**config.mk**
```make
export PLATFORM = asap7
export DESIGN_NAME = multicycle_control
export DESIGN_NICKNAME = d
export VERILOG_FILES = /design/src/rtl/multicycle_control.sv
export SDC_FILE = /design/constraint.sdc
export NUM_CORES = 1
export LEC_CHECK = 0
export ABC_AREA = 0
export BUFFER_PORTS_ARGS = -buffer_cell BUFx3_ASAP7_75t_R
export CELL_PAD_IN_SITES_DETAIL_PLACEMENT = 0
export CELL_PAD_IN_SITES_GLOBAL_PLACEMENT = 1
export CORE_UTILIZATION = 38
export CORNER = TC
export DETAILED_ROUTE_END_ITERATION = 8
export GPL_TIMING_DRIVEN = 0
export PLACE_DENSITY = 0.89
export SLEW_MARGIN = 20
export SYNTH_ARGS = -nofsm -noshare
export SYNTH_HDL_FRONTEND = slang
export SYNTH_SLANG_ARGS = --single-unit
```
**constraint.sdc**
```tcl
# times in ps, capacitances in fF
create_clock -name clk -period 250 [get_ports clk]
set_clock_uncertainty 10 [all_clocks]
set_input_delay 50 -clock clk [delete_from_list [all_inputs] [get_ports clk]]
set_output_delay 50 -clock clk [all_outputs]
set_load 1 [all_outputs]
```
**src/rtl/multicycle_control.sv**
```systemverilog
// Multicycle instruction sequencer: FETCH -> DECODE -> EXEC -> (MEM) -> (WB).
// Drives datapath strobes, bounds memory waits with a stall counter and
// parks in a sticky FAULT state on illegal opcodes or memory timeouts.
//
// CTL_AluOp encoding: 0 = ADD (address / link / upper-immediate math),
//                     1 = branch compare, 2 = R-type funct, 3 = I-type funct.
module multicycle_control #(
  parameter int STALL_LIMIT = 16
) (
  input  logic       clk,
  input  logic       rst,
  input  logic [6:0] inst_opc,
  input  logic       take_branch,
  input  logic       mem_ready,
  output logic       CTL_IrWrite,
  output logic       CTL_PcWrite,
  output logic [1:0] CTL_PcSel,
  output logic       CTL_RegWrite,
  output logic [1:0] CTL_AluOp,
  output logic       CTL_AluSrc,
  output logic       CTL_MemRead,
  output logic       CTL_MemWrite,
  output logic [2:0] CTL_MemToReg,
  output logic       CTL_Fault,
  output logic       instr_retired
);

  localparam int CNT_W = $clog2(STALL_LIMIT + 1);

  localparam logic [2:0] S_FETCH  = 3'd0;
  localparam logic [2:0] S_DECODE = 3'd1;
  localparam logic [2:0] S_EXEC   = 3'd2;
  localparam logic [2:0] S_MEM    = 3'd3;
  localparam logic [2:0] S_WB     = 3'd4;
  localparam logic [2:0] S_FAULT  = 3'd5;

  localparam logic [6:0] OP_R     = 7'b0110011;
  localparam logic [6:0] OP_I     = 7'b0010011;
  localparam logic [6:0] OP_LOAD  = 7'b0000011;
  localparam logic [6:0] OP_STORE = 7'b0100011;
  localparam logic [6:0] OP_BR    = 7'b1100011;
  localparam logic [6:0] OP_JAL   = 7'b1101111;
  localparam logic [6:0] OP_JALR  = 7'b1100111;
  localparam logic [6:0] OP_LUI   = 7'b0110111;
  localparam logic [6:0] OP_AUIPC = 7'b0010111;

  logic [2:0]       state_q, state_d;
  logic [6:0]       opc_q, opc_d;
  logic [CNT_W-1:0] wait_cnt_q, wait_cnt_d;

  logic       opc_in_valid;
  logic       is_load, is_store, is_br, is_jal, is_jalr, is_lui;
  logic [1:0] alu_op_dec;
  logic       alu_src_dec;
  logic       stall_hit;

  // Opcode legality (on the live input, used in DECODE) and latched-opcode classes.
  always_comb begin
    opc_in_valid = 1'b0;
    case (inst_opc)
      OP_R, OP_I, OP_LOAD, OP_STORE, OP_BR,
      OP_JAL, OP_JALR, OP_LUI, OP_AUIPC: opc_in_valid = 1'b1;
      default:                           opc_in_valid = 1'b0;
    endcase
    is_load  = (opc_q == OP_LOAD);
    is_store = (opc_q == OP_STORE);
    is_br    = (opc_q == OP_BR);
    is_jal   = (opc_q == OP_JAL);
    is_jalr  = (opc_q == OP_JALR);
    is_lui   = (opc_q == OP_LUI);
    alu_op_dec = 2'd0;
    if (opc_q == OP_R)      alu_op_dec = 2'd2;
    else if (opc_q == OP_I) alu_op_dec = 2'd3;
    else if (is_br)         alu_op_dec = 2'd1;
    alu_src_dec = (opc_q == OP_I) || is_load || is_store || is_jalr || (opc_q == OP_AUIPC);
    stall_hit   = (wait_cnt_q == CNT_W'(STALL_LIMIT - 1));
  end

  // Next-state, wait counter and output strobes; reset forces all outputs quiet.
  always_comb begin
    state_d       = state_q;
    opc_d         = opc_q;
    wait_cnt_d    = '0;
    CTL_IrWrite   = 1'b0;
    CTL_PcWrite   = 1'b0;
    CTL_PcSel     = 2'd0;
    CTL_RegWrite  = 1'b0;
    CTL_AluOp     = 2'd0;
    CTL_AluSrc    = 1'b0;
    CTL_MemRead   = 1'b0;
    CTL_MemWrite  = 1'b0;
    CTL_MemToReg  = 3'd0;
    CTL_Fault     = 1'b0;
    instr_retired = 1'b0;
    case (state_q)
      S_FETCH: begin
        CTL_MemRead = 1'b1;
        if (mem_ready) begin
          CTL_IrWrite = 1'b1;
          state_d     = S_DECODE;
        end else if (stall_hit) begin
          state_d = S_FAULT;
        end else begin
          wait_cnt_d = wait_cnt_q + 1'b1;
        end
      end
      S_DECODE: begin
        opc_d   = inst_opc;
        state_d = opc_in_valid ? S_EXEC : S_FAULT;
      end
      S_EXEC: begin
        CTL_AluOp  = alu_op_dec;
        CTL_AluSrc = alu_src_dec;
        if (is_br) begin
          CTL_PcWrite   = 1'b1;
          CTL_PcSel     = take_branch ? 2'd1 : 2'd0;
          instr_retired = 1'b1;
          state_d       = S_FETCH;
        end else if (is_load || is_store) begin
          state_d = S_MEM;
        end else begin
          state_d = S_WB;
        end
      end
      S_MEM: begin
        CTL_AluOp    = alu_op_dec;
        CTL_AluSrc   = alu_src_dec;
        CTL_MemWrite = is_store;
        CTL_MemRead  = !is_store;
        if (mem_ready) begin
          if (is_store) begin
            CTL_PcWrite   = 1'b1;
            instr_retired = 1'b1;
            state_d       = S_FETCH;
          end else begin
            state_d = S_WB;
          end
        end else if (stall_hit) begin
          state_d = S_FAULT;
        end else begin
          wait_cnt_d = wait_cnt_q + 1'b1;
        end
      end
      S_WB: begin
        CTL_AluOp     = alu_op_dec;
        CTL_AluSrc    = alu_src_dec;
        CTL_RegWrite  = 1'b1;
        CTL_PcWrite   = 1'b1;
        instr_retired = 1'b1;
        CTL_PcSel     = is_jal ? 2'd1 : (is_jalr ? 2'd2 : 2'd0);
        if (is_load)               CTL_MemToReg = 3'd1;
        else if (is_jal || is_jalr) CTL_MemToReg = 3'd2;
        else if (is_lui)           CTL_MemToReg = 3'd3;
        state_d = S_FETCH;
      end
      S_FAULT: begin
        CTL_Fault = 1'b1;
      end
      default: begin
        state_d = S_FAULT;
      end
    endcase
    if (rst) begin
      CTL_IrWrite   = 1'b0;
      CTL_PcWrite   = 1'b0;
      CTL_PcSel     = 2'd0;
      CTL_RegWrite  = 1'b0;
      CTL_AluOp     = 2'd0;
      CTL_AluSrc    = 1'b0;
      CTL_MemRead   = 1'b0;
      CTL_MemWrite  = 1'b0;
      CTL_MemToReg  = 3'd0;
      CTL_Fault     = 1'b0;
      instr_retired = 1'b0;
    end
  end

  // State, latched opcode and wait counter registers.
  always_ff @(posedge clk or posedge rst) begin
    if (rst) begin
      state_q    <= S_FETCH;
      opc_q      <= 7'd0;
      wait_cnt_q <= '0;
    end else begin
      state_q    <= state_d;
      opc_q      <= opc_d;
      wait_cnt_q <= wait_cnt_d;
    end
  end

endmodule
```
Word-level counts from Yosys, hierarchy flattened
Index checks and enable logic that the tools add are counted.
{"block": "totals", "reg_bits": 15, "latch_bits": 0, "mem_bits_rw": 0, "rom_bits": 0, "in_bits": 11, "n_memories": 0}
{"block": "op_classes", "addsub": 1, "multipliers": 0, "div_mod_pow": 0, "order_cmp": 0, "eq_ne": 24, "shifts": 0, "muxes": 46, "n_bitwise": 0, "reduce_logical": 11}
{"op": "7-bit by 6-bit == test with 1-bit output, second input constant", "count": 6}
{"op": "7-bit == test, second input constant", "count": 6}
{"op": "7-bit by 5-bit == test with 1-bit output, second input constant", "count": 4}
{"op": "3-bit two-way mux", "count": 8}
{"op": "2-bit two-way mux", "count": 11}
{"op": "1-bit two-way mux", "count": 20}
{"op": "3-bit case mux with 6 select lines", "count": 1}
{"op": "5-bit two-way mux", "count": 3}
{"op": "7-bit by 2-bit == test with 1-bit output, second input constant", "count": 2}
{"op": "9-bit OR reduction", "count": 1}
{"op": "3-bit by 2-bit == test with 1-bit output, second input constant", "count": 2}
{"op": "3-bit == test, second input constant", "count": 2}
{"op": "1-bit logical OR", "count": 6}
{"op": "5-bit by 1-bit adder with 5-bit output, second input constant", "count": 1}
{"op": "5-bit by 4-bit == test with 1-bit output, second input constant", "count": 1}
{"op": "2-bit case mux with 2 select lines", "count": 1}
{"op": "3-bit by 1-bit == test with 1-bit output, second input constant", "count": 1}
{"op": "3-bit logical NOT", "count": 1}
{"op": "1-bit case mux with 3 select lines", "count": 1}
{"op": "3-bit OR reduction", "count": 1}
{"op": "1-bit case mux with 2 select lines", "count": 1}
{"op": "2-bit OR reduction", "count": 1}
{"op": "1-bit logical NOT", "count": 1}

Depth between registers and ports, before layout
Gate-level depths: netlist of the first run.
{"block": "logic_depth", "depth_word": 7, "ltp_mapped": 6}

Worst setup path before layout of the first run
No wires, ideal clock.
{"block": "synth_path", "kind": "register to output", "from": "register opc_q[1]", "to": "output port CTL_AluSrc", "arrival_ps": 212.8, "required_ps": 190.0, "setup_slack_ps": -22.8, "stages_incl_launch_ff": 6, "cell_sequence": "DFFASRHQNx1 -> NOR2x1 -> AND3x1 -> OA21x2 -> AND4x1 -> OA21x2"}
{"block": "synth_via", "elab_chain_len": 7}
{"element": "from (decl)", "line_no": "48", "source": "logic [6:0] opc_q, opc_d;"}
{"element": "from (signal assigned)", "line_no": "186", "source": "opc_q <= opc_d;"}
{"element": "7-bit by 5-bit == test with 1-bit output / 7-bit by 2-bit == test with 1-bit output (equally long branches)", "line_no": "75, 65"}
{"element": "1-bit logical OR (3 in a row)", "line_no": "75", "source": "alu_src_dec = (opc_q == OP_I) || is_load || is_store || is_jalr || (opc_q == OP_AUIPC);"}
{"element": "1-bit logical OR *", "line_no": "75"}
{"element": "1-bit two-way mux *", "line_no": "95", "source": "case (state_q)"}
{"element": "1-bit two-way mux *", "line_no": "163", "source": "if (rst) begin"}
{"element": "to (decl)", "line_no": "20", "source": "output logic CTL_AluSrc,"}
Mark *: on every way between the ends. The rest lies on a longest branch, timed or not.

Final worst setup path of the first run
{"block": "layout_path", "from": "register opc_q[6]", "to": "output port instr_retired"}
{"block": "layout_via", "elab_chain_len": 5}
{"element": "7-bit by 6-bit == test with 1-bit output", "line_no": "66", "source": "is_store = (opc_q == OP_STORE);"}
{"element": "1-bit two-way mux", "line_no": "131", "source": "if (is_store) begin"}
{"element": "1-bit two-way mux", "line_no": "130", "source": "if (mem_ready) begin"}
{"element": "1-bit case mux with 3 select lines *", "line_no": "95"}
{"element": "1-bit two-way mux *", "line_no": "163"}
{"element": "to (decl)", "line_no": "25", "source": "output logic instr_retired"}
Marks and branches as above.

==> reports/qor.yml, run 1 <==
fin_crit_ps: 332
max_slew.worst_pin.slew_ps: 80.2
endpoint_kind: "primary output"
drc: 0
relSlewSlack_pct: 74.9
cts.reportedPaths.clkPinSlew_ps: 29
overflow: 0
violations: "setup timing"
numCtsBuffers: 3
synthAdderAreaFrac_pct: 0
synthCells: 134
postSynthAreaPerCell_um2: 0.120
first_global_vias: 1295
mostFrequentLayoutCells: "BUFx3, AND3x1, DFFASRHQNx1, TIEHIx1, INVx1"
critPathRequiredTime_ps: 190
wl_per_cell_um: 1.39
portBuffers: 24
timing.setup.tns_ps: -883
vdd_drop_max_mv: 5.23
synth_seq_cells: 15
hold_class: "in2async"
dp_hpwl_um: 249
via_per_inst: 5.68
cpPeakStageDelay_ps: 58
cp-start-kind: "flip-flop"
final_nets: 209
design_area_um2: 23.3
syn2layout_area_growth_pct: 44.5
dieArea_um2: 72.5
drive_gt1_share_pct: 48.7
ant_nets: 0
outcome: "finished, violations left"
period_share_pct: 133
clock_sinks: 15
finalMaxSlewViolations: 0
ios: 26
vias: 1380
rows: 23
worstPathMaxFanout: 5
grt_max_degree: 21
cts_tree: "built"
insertedDiodeCount: 0
yosysUniqueCellTypes: 26
synth_comb_area_leader: "simple AND/OR/NAND/NOR gates"
clockPowerShare_pct: 10.4
track_usage_pct: 6.31
coreArea_um2: 40.2
rsz0062_at_grt: "true"
switchingPower_mw: 0.190
synthSimpleGateAreaFrac_pct: 34.4
synth-compound-area-share_pct: 20.2
final_common_cell: "BUFx3"
combPwrFrac_pct: 66.2
crit_chain: "BUFx3 -> AND4x1 -> AND3x1 -> AND3x1 -> OA21x2 -> BUFx3 -> BUFx6f"
utilization_pct: 57.9
htreeDepth: 1
ys_seq_area_share_pct: 35.3
cts-hold-fix-buffers: 0
start_util_pct: 40.1
wl_um: 337
drtIter0Drc: 33
setup_viol: 15
slowest_stage: "DFFASRHQNx1"
hold_viol: 0
powerDensity_mw_per_mm2: 21600
swShare_pct: 37.7
critPathArrivalTime_ps: 272
timing.hold.ws_ps: 10.7
num-fill-cells: 222
setup_slack_ps: -81.8
die_h_um: 8.51
ys_warn_count: 1
cts-root-buf: "BUFx2"
cts_buffer_depth: 2
p_int_mw: 0.314
seq_power_share_pct: 23.4
p_leak_nw: 20.3
synth_xor_area_share_pct: 0.995
syn-cell-area_um2: 16.1
cap_violations: 0
die_w_um: 8.51
grt_pass1_wl_um: 567
fmax_ghz: 3.01
clock_latency_ps: 44
path_class: "reg2out"
gp_congestion: 0.482
dr.pass1.iters: 2
placed_cell_area_um2: 20.4
## per-stage QoR
| step | worst slack (ps) | total power [mW] | std cells |
|---|---|---|---|
| floorplan | -17.9 | 0.321 | 148 |
| detailed placement | -41.8 | 0.358 | 218 |
| CTS | -82.3 | 0.487 | 239 |
| finish | -81.8 | 0.504 | 243 |
| global placement | -43.7 | 0.356 | 218 |
| global route | -91.8 | 0.525 | 243 |
## flip-flops by register name (all words and copies together), names as in the netlist
| register | count |
|---|---|
| opc_q | 7 |
| state_q | 3 |
| wait_cnt_q | 5 |
## critical path: cells and delay by family, from the launching register on
kind,cells,cell delay (ps)
DFF,1,58
and+or+nand+nor,3,89
AOI/OAI and AO/OA,1,23
buffers and inverters,3,57
## routing by layer
| metal | wire length [um] | global-route usage (%) | up-vias | share of wire (%) |
|---|---|---|---|---|
| M6 | 0 | 0 | 0 | 0 |
| M5 | 11 | 3.00 | 0 | 3.3 |
| M2 | 139 | 14.2 | 738 | 41 |
| M4 | 28 | 1.43 | 13 | 8.3 |
| M1 | - | - | 566 | - |
| M3 | 158 | 12.3 | 63 | 47 |
| M7 | 0 | 0 | - | 0 |
## repair_timing
action,CTS,global route
gates cloned,0,0
setup endpoints to repair,14,15
pin swaps,16,7
gates resized for setup,15,4
setup buffers,18,5
## power groups by stage
stage	Clock, mW	Combinational, mW	Sequential (mW)
6_report	0.0526	0.334	0.118
5_1_grt	0.0557	0.349	0.119
4_1_cts	0.0532	0.316	0.117
3_5_place_dp	0	0.229	0.129
3_3_place_gp	0	0.227	0.129
2_1_floorplan	0	0.196	0.125
## kinds of logic after synthesis
family          Yosys count
xor+xnor                  1
flops                    15
other cells               2
simple gates             61
compound gates           29
buf+inv                  26
## synth_stat cells
cell	n	area, um^2
AND2x2	4	0.350
AND2x4	1	0.146
AND3x1	18	1.57
AND4x1	4	0.408
AO211x2	1	0.233
AO21x1	5	0.437
AO221x1	1	0.146
AO32x1	2	0.233
AO33x2	1	0.146
AOI21x1	2	0.233
BUFx2	4	0.292
BUFx3	3	0.262
DFFASRHQNx1	15	5.69
INVx1	19	0.831
NAND2x1	9	0.787
NAND3x1	1	0.160
NOR2x1	8	0.700
OA211x2	5	0.583
OA21x2	11	1.12
OAI21x1	1	0.117
OR2x2	6	0.525
OR3x1	8	0.700
OR4x1	2	0.204
TIEHIx1	1	0.0437
TIELOx1	1	0.0437
XOR2x2	1	0.160
## cell type report
class	instances	area, um^2	area share [%]
buffer	6	0.554	2.38
clock buffer	4	0.423	1.81
inverter	19	0.948	4.07
multi-input combinational	91	9.33	40.1
sequential	15	5.69	24.4
tap	46	1.34	5.76
tie	16	0.700	3.00
timing repair buffer	46	4.32	18.5
## final timing paths
check | startpoint | end | slack (ps) | depth (start not counted)
worst min-delay path | rst | state_q[2]$_DFFE_PP0N_ | 11 | 2
worst max-delay path | opc_q[6]$_DFFE_PP0P_ | instr_retired | -82 | 7
worst min register to register | wait_cnt_q[4]$_DFF_PP0_ | wait_cnt_q[4]$_DFF_PP0_ | 62 | 2
worst max register to register | state_q[1]$_DFFE_PP0N_ | state_q[2]$_DFFE_PP0N_ | -18 | 6
max in group asynchronous | rst | opc_q[2]$_DFFE_PP0P_ | 193 | 2
min in group clk | inst_opc[1] | opc_q[1]$_DFFE_PP0P_ | 15 | 2
(Power assumes the default switching activity.)
==> run 2, diff against run 1 <==
--- a/config.mk
+++ b/config.mk
@@ -5,14 +5,15 @@
 export SDC_FILE = /design/constraint.sdc
 export NUM_CORES = 1
 export LEC_CHECK = 0
-export ABC_AREA = 0
+export ABC_AREA = 1
 export BUFFER_PORTS_ARGS = -buffer_cell BUFx3_ASAP7_75t_R
 export CELL_PAD_IN_SITES_DETAIL_PLACEMENT = 0
 export CELL_PAD_IN_SITES_GLOBAL_PLACEMENT = 1
-export CORE_UTILIZATION = 38
+export CORE_MARGIN = 0.5
+export CORE_UTILIZATION = 39
 export CORNER = TC
 export DETAILED_ROUTE_END_ITERATION = 8
-export GPL_TIMING_DRIVEN = 0
+export GPL_TIMING_DRIVEN = 1
 export PLACE_DENSITY = 0.89
 export SLEW_MARGIN = 20
 export SYNTH_ARGS = -nofsm -noshare
==> reports/qor.yml, run 2 <==
outcome: "finished, violations left"
violations: "setup timing"
ys_seq_area_share_pct: 30.7
hold_class: "in2reg"
p_leak_nw: 30.6
cap_violations: 0
regMostFlops: "opc_q"
drive_gt1_share_pct: 47.7
worstPathMaxFanout: 4
design_area_um2: 27.5
multi_input_area_um2: 11.3
cts_buffer_depth: 2
synthCells: 151
clock_sinks: 15
syn-cell-area_um2: 18.5
die_w_um: 7.89
via_per_inst: 5.14
dp_hpwl_um: 260
finalMaxSlewViolations: 0
portBuffers: 24
first_global_vias: 1428
postSynthAreaPerCell_um2: 0.123
coreArea_um2: 45.9
synthSimpleGateAreaFrac_pct: 40.2
cts-root-buf: "BUFx2"
setup_slack_ps: -64.9
mostFrequentLayoutCells: "BUFx3, NOR2x1, NAND2x1"
critPathArrivalTime_ps: 255
yosys.area.top_type_share_pct: 30.7
die_h_um: 7.89
final_nets: 247
syn2layout_area_growth_pct: 48.7
fin_crit_ps: 315
insertedDiodeCount: 0
clock_latency_ps: 43
fmax_ghz: 3.18
dr.pass1.iters: 2
dieArea_um2: 62.2
largest_register_ff_count: 7
synthAdderAreaFrac_pct: 0
htreeDepth: 1
grt_max_degree: 15
ys.flop_type: "DFFASRHQNx1"
async_flop_share_pct: 100
gp_congestion: 0.504
placed_cell_area_um2: 25.4
synth-compound-area-share_pct: 18.6
vias: 1464
yosysTopAreaCell: "DFFASRHQNx1"
ys_warn_count: 1
hold_viol: 0
endpoint_kind: "primary output"
rsz0062_at_grt: "true"
regArea_um2: 5.69
max_slew.worst_pin.slew_ps: 50.7
cp-start-kind: "flip-flop"
synth_seq_cells: 15
period_share_pct: 126
cts.reportedPaths.clkPinSlew_ps: 28
synth_xor_area_share_pct: 0
final_common_cell: "BUFx3"
synth_common_cells: "INVx1, NOR2x1, NAND2x1, DFFASRHQNx1, AND3x1"
drtIter0Drc: 7
path_class: "reg2out"
ios: 26
overflow: 0
wl_um: 315
numCtsBuffers: 3
drc: 0
cpPeakStageDelay_ps: 78
vdd_drop_max_mv: 1.35
utilization_pct: 59.9
synth_area_leaders: "DFFASRHQNx1, NOR2x1, NAND2x1, AND3x1, NAND3x1"
yosysUniqueCellTypes: 27
reg_top3: "opc_q: 7 flops, wait_cnt_q: 5 flops, state_q: 3 flops"
ant_nets: 0
wl_per_cell_um: 1.11
setup_viol: 16
cts_tree: "built"
num-fill-cells: 240
rows: 25
track_usage_pct: 7.28
grt_pass1_wl_um: 560
fin_cells: 285
synth_comb_area_leader: "simple AND/OR/NAND/NOR gates"
powerDensity_mw_per_mm2: 3830
start_util_pct: 40.3
timing.hold.ws_ps: 12.5
critPathRequiredTime_ps: 190
crit_chain: "BUFx3 -> INVx4 -> AND3x4 -> AND3x1 -> OA21x2 -> BUFx3"
slowest_stage: "DFFASRHQNx1"
path_common_cell: "BUFx3"
dp.cells: 269
relSlewSlack_pct: 84.2
[run 2: changes by cell type after synthesis, moves of 7 or more]
cell     before  now
OR3x1         8    0
OA21x2       11    4
NOR2x1        8   19
NAND2x1       9   18
OAI21x1       1    8
[run 2: final timing paths]
kind / startpoint / endpoint / slack (ps) / cells after the start
max: state_q[0]$_DFFE_PP0N_ / CTL_PcWrite / -65 / 6
min: inst_opc[1] / opc_q[1]$_DFFE_PP0P_ / 12 / 2
max reg2reg: state_q[0]$_DFFE_PP0N_ / state_q[1]$_DFFE_PP0N_ / -3 / 8
min reg2reg: wait_cnt_q[1]$_DFF_PP0_ / wait_cnt_q[1]$_DFF_PP0_ / 59 / 2
max in group asynchronous: rst / wait_cnt_q[4]$_DFF_PP0_ / 179 / 3
min in group asynchronous: rst / opc_q[1]$_DFFE_PP0P_ / 29 / 3
[run 2: area by class of cell]
class | instances | share of cell area, %
clock buffers | 4 | 1.54
inverters | 25 | 4.88
multi-input cells | 104 | 41.0
flip-flops and latches | 15 | 20.7
well taps | 50 | 5.30
tie cells | 16 | 2.54
repair buffers | 71 | 24.1
[run 2: per-stage QoR]
step	total power, mW	TNS, ps	setup slack (ps)
final	0.105	-757	-64.9
after global placement	0.0549	-127	-16.5
after floorplan	0.0487	-72.7	-20.3
after detailed placement	0.0550	-145	-18.6
after global routing	0.109	-899	-72.6
after CTS	0.106	-764	-65.1
[run 2: routing by layer]
metal,up-vias,GRT usage (%),wire length [um]
M2,771,17.0,136
M7,-,0,0
M4,13,1.05,16
M1,630,-,-
M6,0,0,0
M3,50,14.4,153
M5,0,2.80,8
[run 2: kinds of logic after synthesis]
family / after synthesis
simple gates: 72
compound gates: 32
buf+inv: 30
flops: 15
other cells: 2
[run 2: timing repair]
action / 4_1_cts / 5_1_grt
gates cloned: 0 / 1
setup buffers: 10 / 3
setup endpoints to repair: 16 / 24
resized for setup: 15 / 5
pin swaps: 16 / 14
hold buffers: 0 / 0
[run 2: power breakdown]
part | switching [mW] | internal [mW]
Sequential | 0 | 0.0407
Combinational | 0.00756 | 0.00529
Clock | 0.0228 | 0.0290
[run 2: critical path: cells and delay by family (launching register included)]
| kind | cells | cell delay (ps) |
|---|---|---|
| AO/OA/AOI/OAI | 1 | 22 |
| buffers and inverters | 3 | 57 |
| flip-flops | 1 | 78 |
| AND/OR/NAND/NOR | 2 | 52 |
==> run 3, diff against run 2 <==
--- a/config.mk
+++ b/config.mk
@@ -6,7 +6,7 @@
 export NUM_CORES = 1
 export LEC_CHECK = 0
 export ABC_AREA = 1
-export BUFFER_PORTS_ARGS = -buffer_cell BUFx3_ASAP7_75t_R
+export BUFFER_PORTS_ARGS = -buffer_cell BUFx2_ASAP7_75t_R
 export CELL_PAD_IN_SITES_DETAIL_PLACEMENT = 0
 export CELL_PAD_IN_SITES_GLOBAL_PLACEMENT = 1
 export CORE_MARGIN = 0.5
==> reports/qor.yml, run 3 (synthesis results as in run 2) <==
cts_tree: "built"
insertedDiodeCount: 0
wl_m2_um: 126
rows: 25
cpPeakStageDelay_ps: 80
track_usage_pct: 7.40
first_global_vias: 1397
ios: 26
vias: 1461
ant_nets: 0
path_delay_family: "flip-flops"
reg2regPathDepth: 10
p_leak_nw: 33.1
cp-start-kind: "flip-flop"
overflow: 0
vdd_drop_max_mv: 1.39
placed_cell_area_um2: 24.9
slowest_stage: "DFFASRHQNx1"
regMostFlops: "opc_q"
path_class: "reg2out"
r2r_slack_ps: -38
largest_register_ff_count: 7
cts.reportedPaths.clkPinSlew_ps: 27
hold_class: "in2reg"
crit_cells: 6
grt_pass1_wl_um: 567
drtIter0Drc: 21
wl_m4_um: 19
cts-hold-fix-buffers: 0
clock_sinks: 15
critPathRequiredTime_ps: 190
final_common_cell: "BUFx3"
dieArea_um2: 62.2
portBuffers: 24
path_common_cell: "BUFx3"
relSlewSlack_pct: 81.4
setup_slack_ps: -67.7
drc: 0
wl_um: 333
violations: "setup timing"
endpoint_kind: "primary output"
cts_buffer_depth: 2
period_share_pct: 127
powerDensity_mw_per_mm2: 3200
r2r-end: "opc_q[5]$_DFFE_PP0P_"
place_ws_ps: -22.8
power_mw: 0.0912
dr.pass1.iters: 2
dr_wl_m3_um: 178
hold_viol: 0
coreArea_um2: 45.9
wl_per_cell_um: 1.16
setup_viol: 24
dp_hpwl_um: 263
max_slew.worst_pin.slew_ps: 59.5
die_h_um: 7.89
path_buf_inv: 3
endpoint: "CTL_PcWrite"
worstPathMaxFanout: 4
final_nets: 249
rr_startpoint: "state_q[0]$_DFFE_PP0N_"
rsz0062_at_grt: "true"
timing.hold.ws_ps: 14.9
start_util_pct: 40.3
cp-startpoint: "state_q[0]$_DFFE_PP0N_"
outcome: "finished, violations left"
fin_crit_ps: 318
die_w_um: 7.89
syn2layout_area_growth_pct: 54.1
drive_gt1_share_pct: 51.1
gp_congestion: 0.492
via_per_inst: 5.09
critPathArrivalTime_ps: 258
finalMaxSlewViolations: 0
htreeDepth: 1
fmax_ghz: 3.15
grt_max_degree: 15
reg_top3: "opc_q: 7 flops, wait_cnt_q: 5 flops, state_q: 3 flops"
cap_violations: 0
cts-root-buf: "BUFx2"
crit_chain: "BUFx3 -> INVx4 -> AND3x4 -> AND3x1 -> OA21x2 -> BUFx3"
clock_latency_ps: 43
numCtsBuffers: 3
design_area_um2: 28.5
mostFrequentLayoutCells: "BUFx3, DFFASRHQNx1, TIEHIx1"
[run 3: where the power goes]
| part | internal (mW) | switching [mW] |
|---|---|---|
| clock network | 0.0163 | 0.0219 |
| registers | 0.0407 | 0 |
| logic | 0.00435 | 0.00787 |
[run 3: worst min-delay path by stage]
stage | endpoint | start | cells after the start | slack (ps)
after global placement | wait_cnt_q[1]$_DFF_PP0_ | wait_cnt_q[1]$_DFF_PP0_ | 2 | 60
after global routing | opc_q[4]$_DFFE_PP0P_ | inst_opc[4] | 2 | 10
final | opc_q[4]$_DFFE_PP0P_ | inst_opc[4] | 2 | 15
after CTS | opc_q[4]$_DFFE_PP0P_ | inst_opc[4] | 2 | 14
after detailed placement | wait_cnt_q[1]$_DFF_PP0_ | wait_cnt_q[1]$_DFF_PP0_ | 2 | 61
after floorplan | opc_q[0]$_DFFE_PP0P_ | rst | 1 | 40
[run 3: metal layers]
layer  part of all wire [%]  global-route usage (%)
M7                        0                       0
M6                        0                       0
M5                      2.7                    2.80
M4                      5.7                    1.33
M3                       53                    15.8
M2                       38                    15.8
[run 3: timing repair]
action                                  CTS  global route
endpoints found under the setup margin   16            24
pin swaps                                15            10
cloned                                    0             1
setup buffers                             9             6
gates resized for setup                  26            28
[run 3: cell type report]
cell class | count | area, um^2
repair buffers | 73 | 7.12
well taps | 50 | 1.46
fillers | 245 | 17.4
clock buffers | 4 | 0.292
flip-flops and latches | 15 | 5.69
multi-input cells | 104 | 11.9
inverters | 25 | 1.33
tie cells | 16 | 0.700
[run 3: stage by stage]
step	cells	utilization, %	setup TNS [ps]
floorplan	165	-	-72.7
global placement	268	54.2	-175
detailed placement	268	54.2	-194
CTS	281	58.5	-903
global route	287	62.1	-1381
finish	287	62.1	-1182
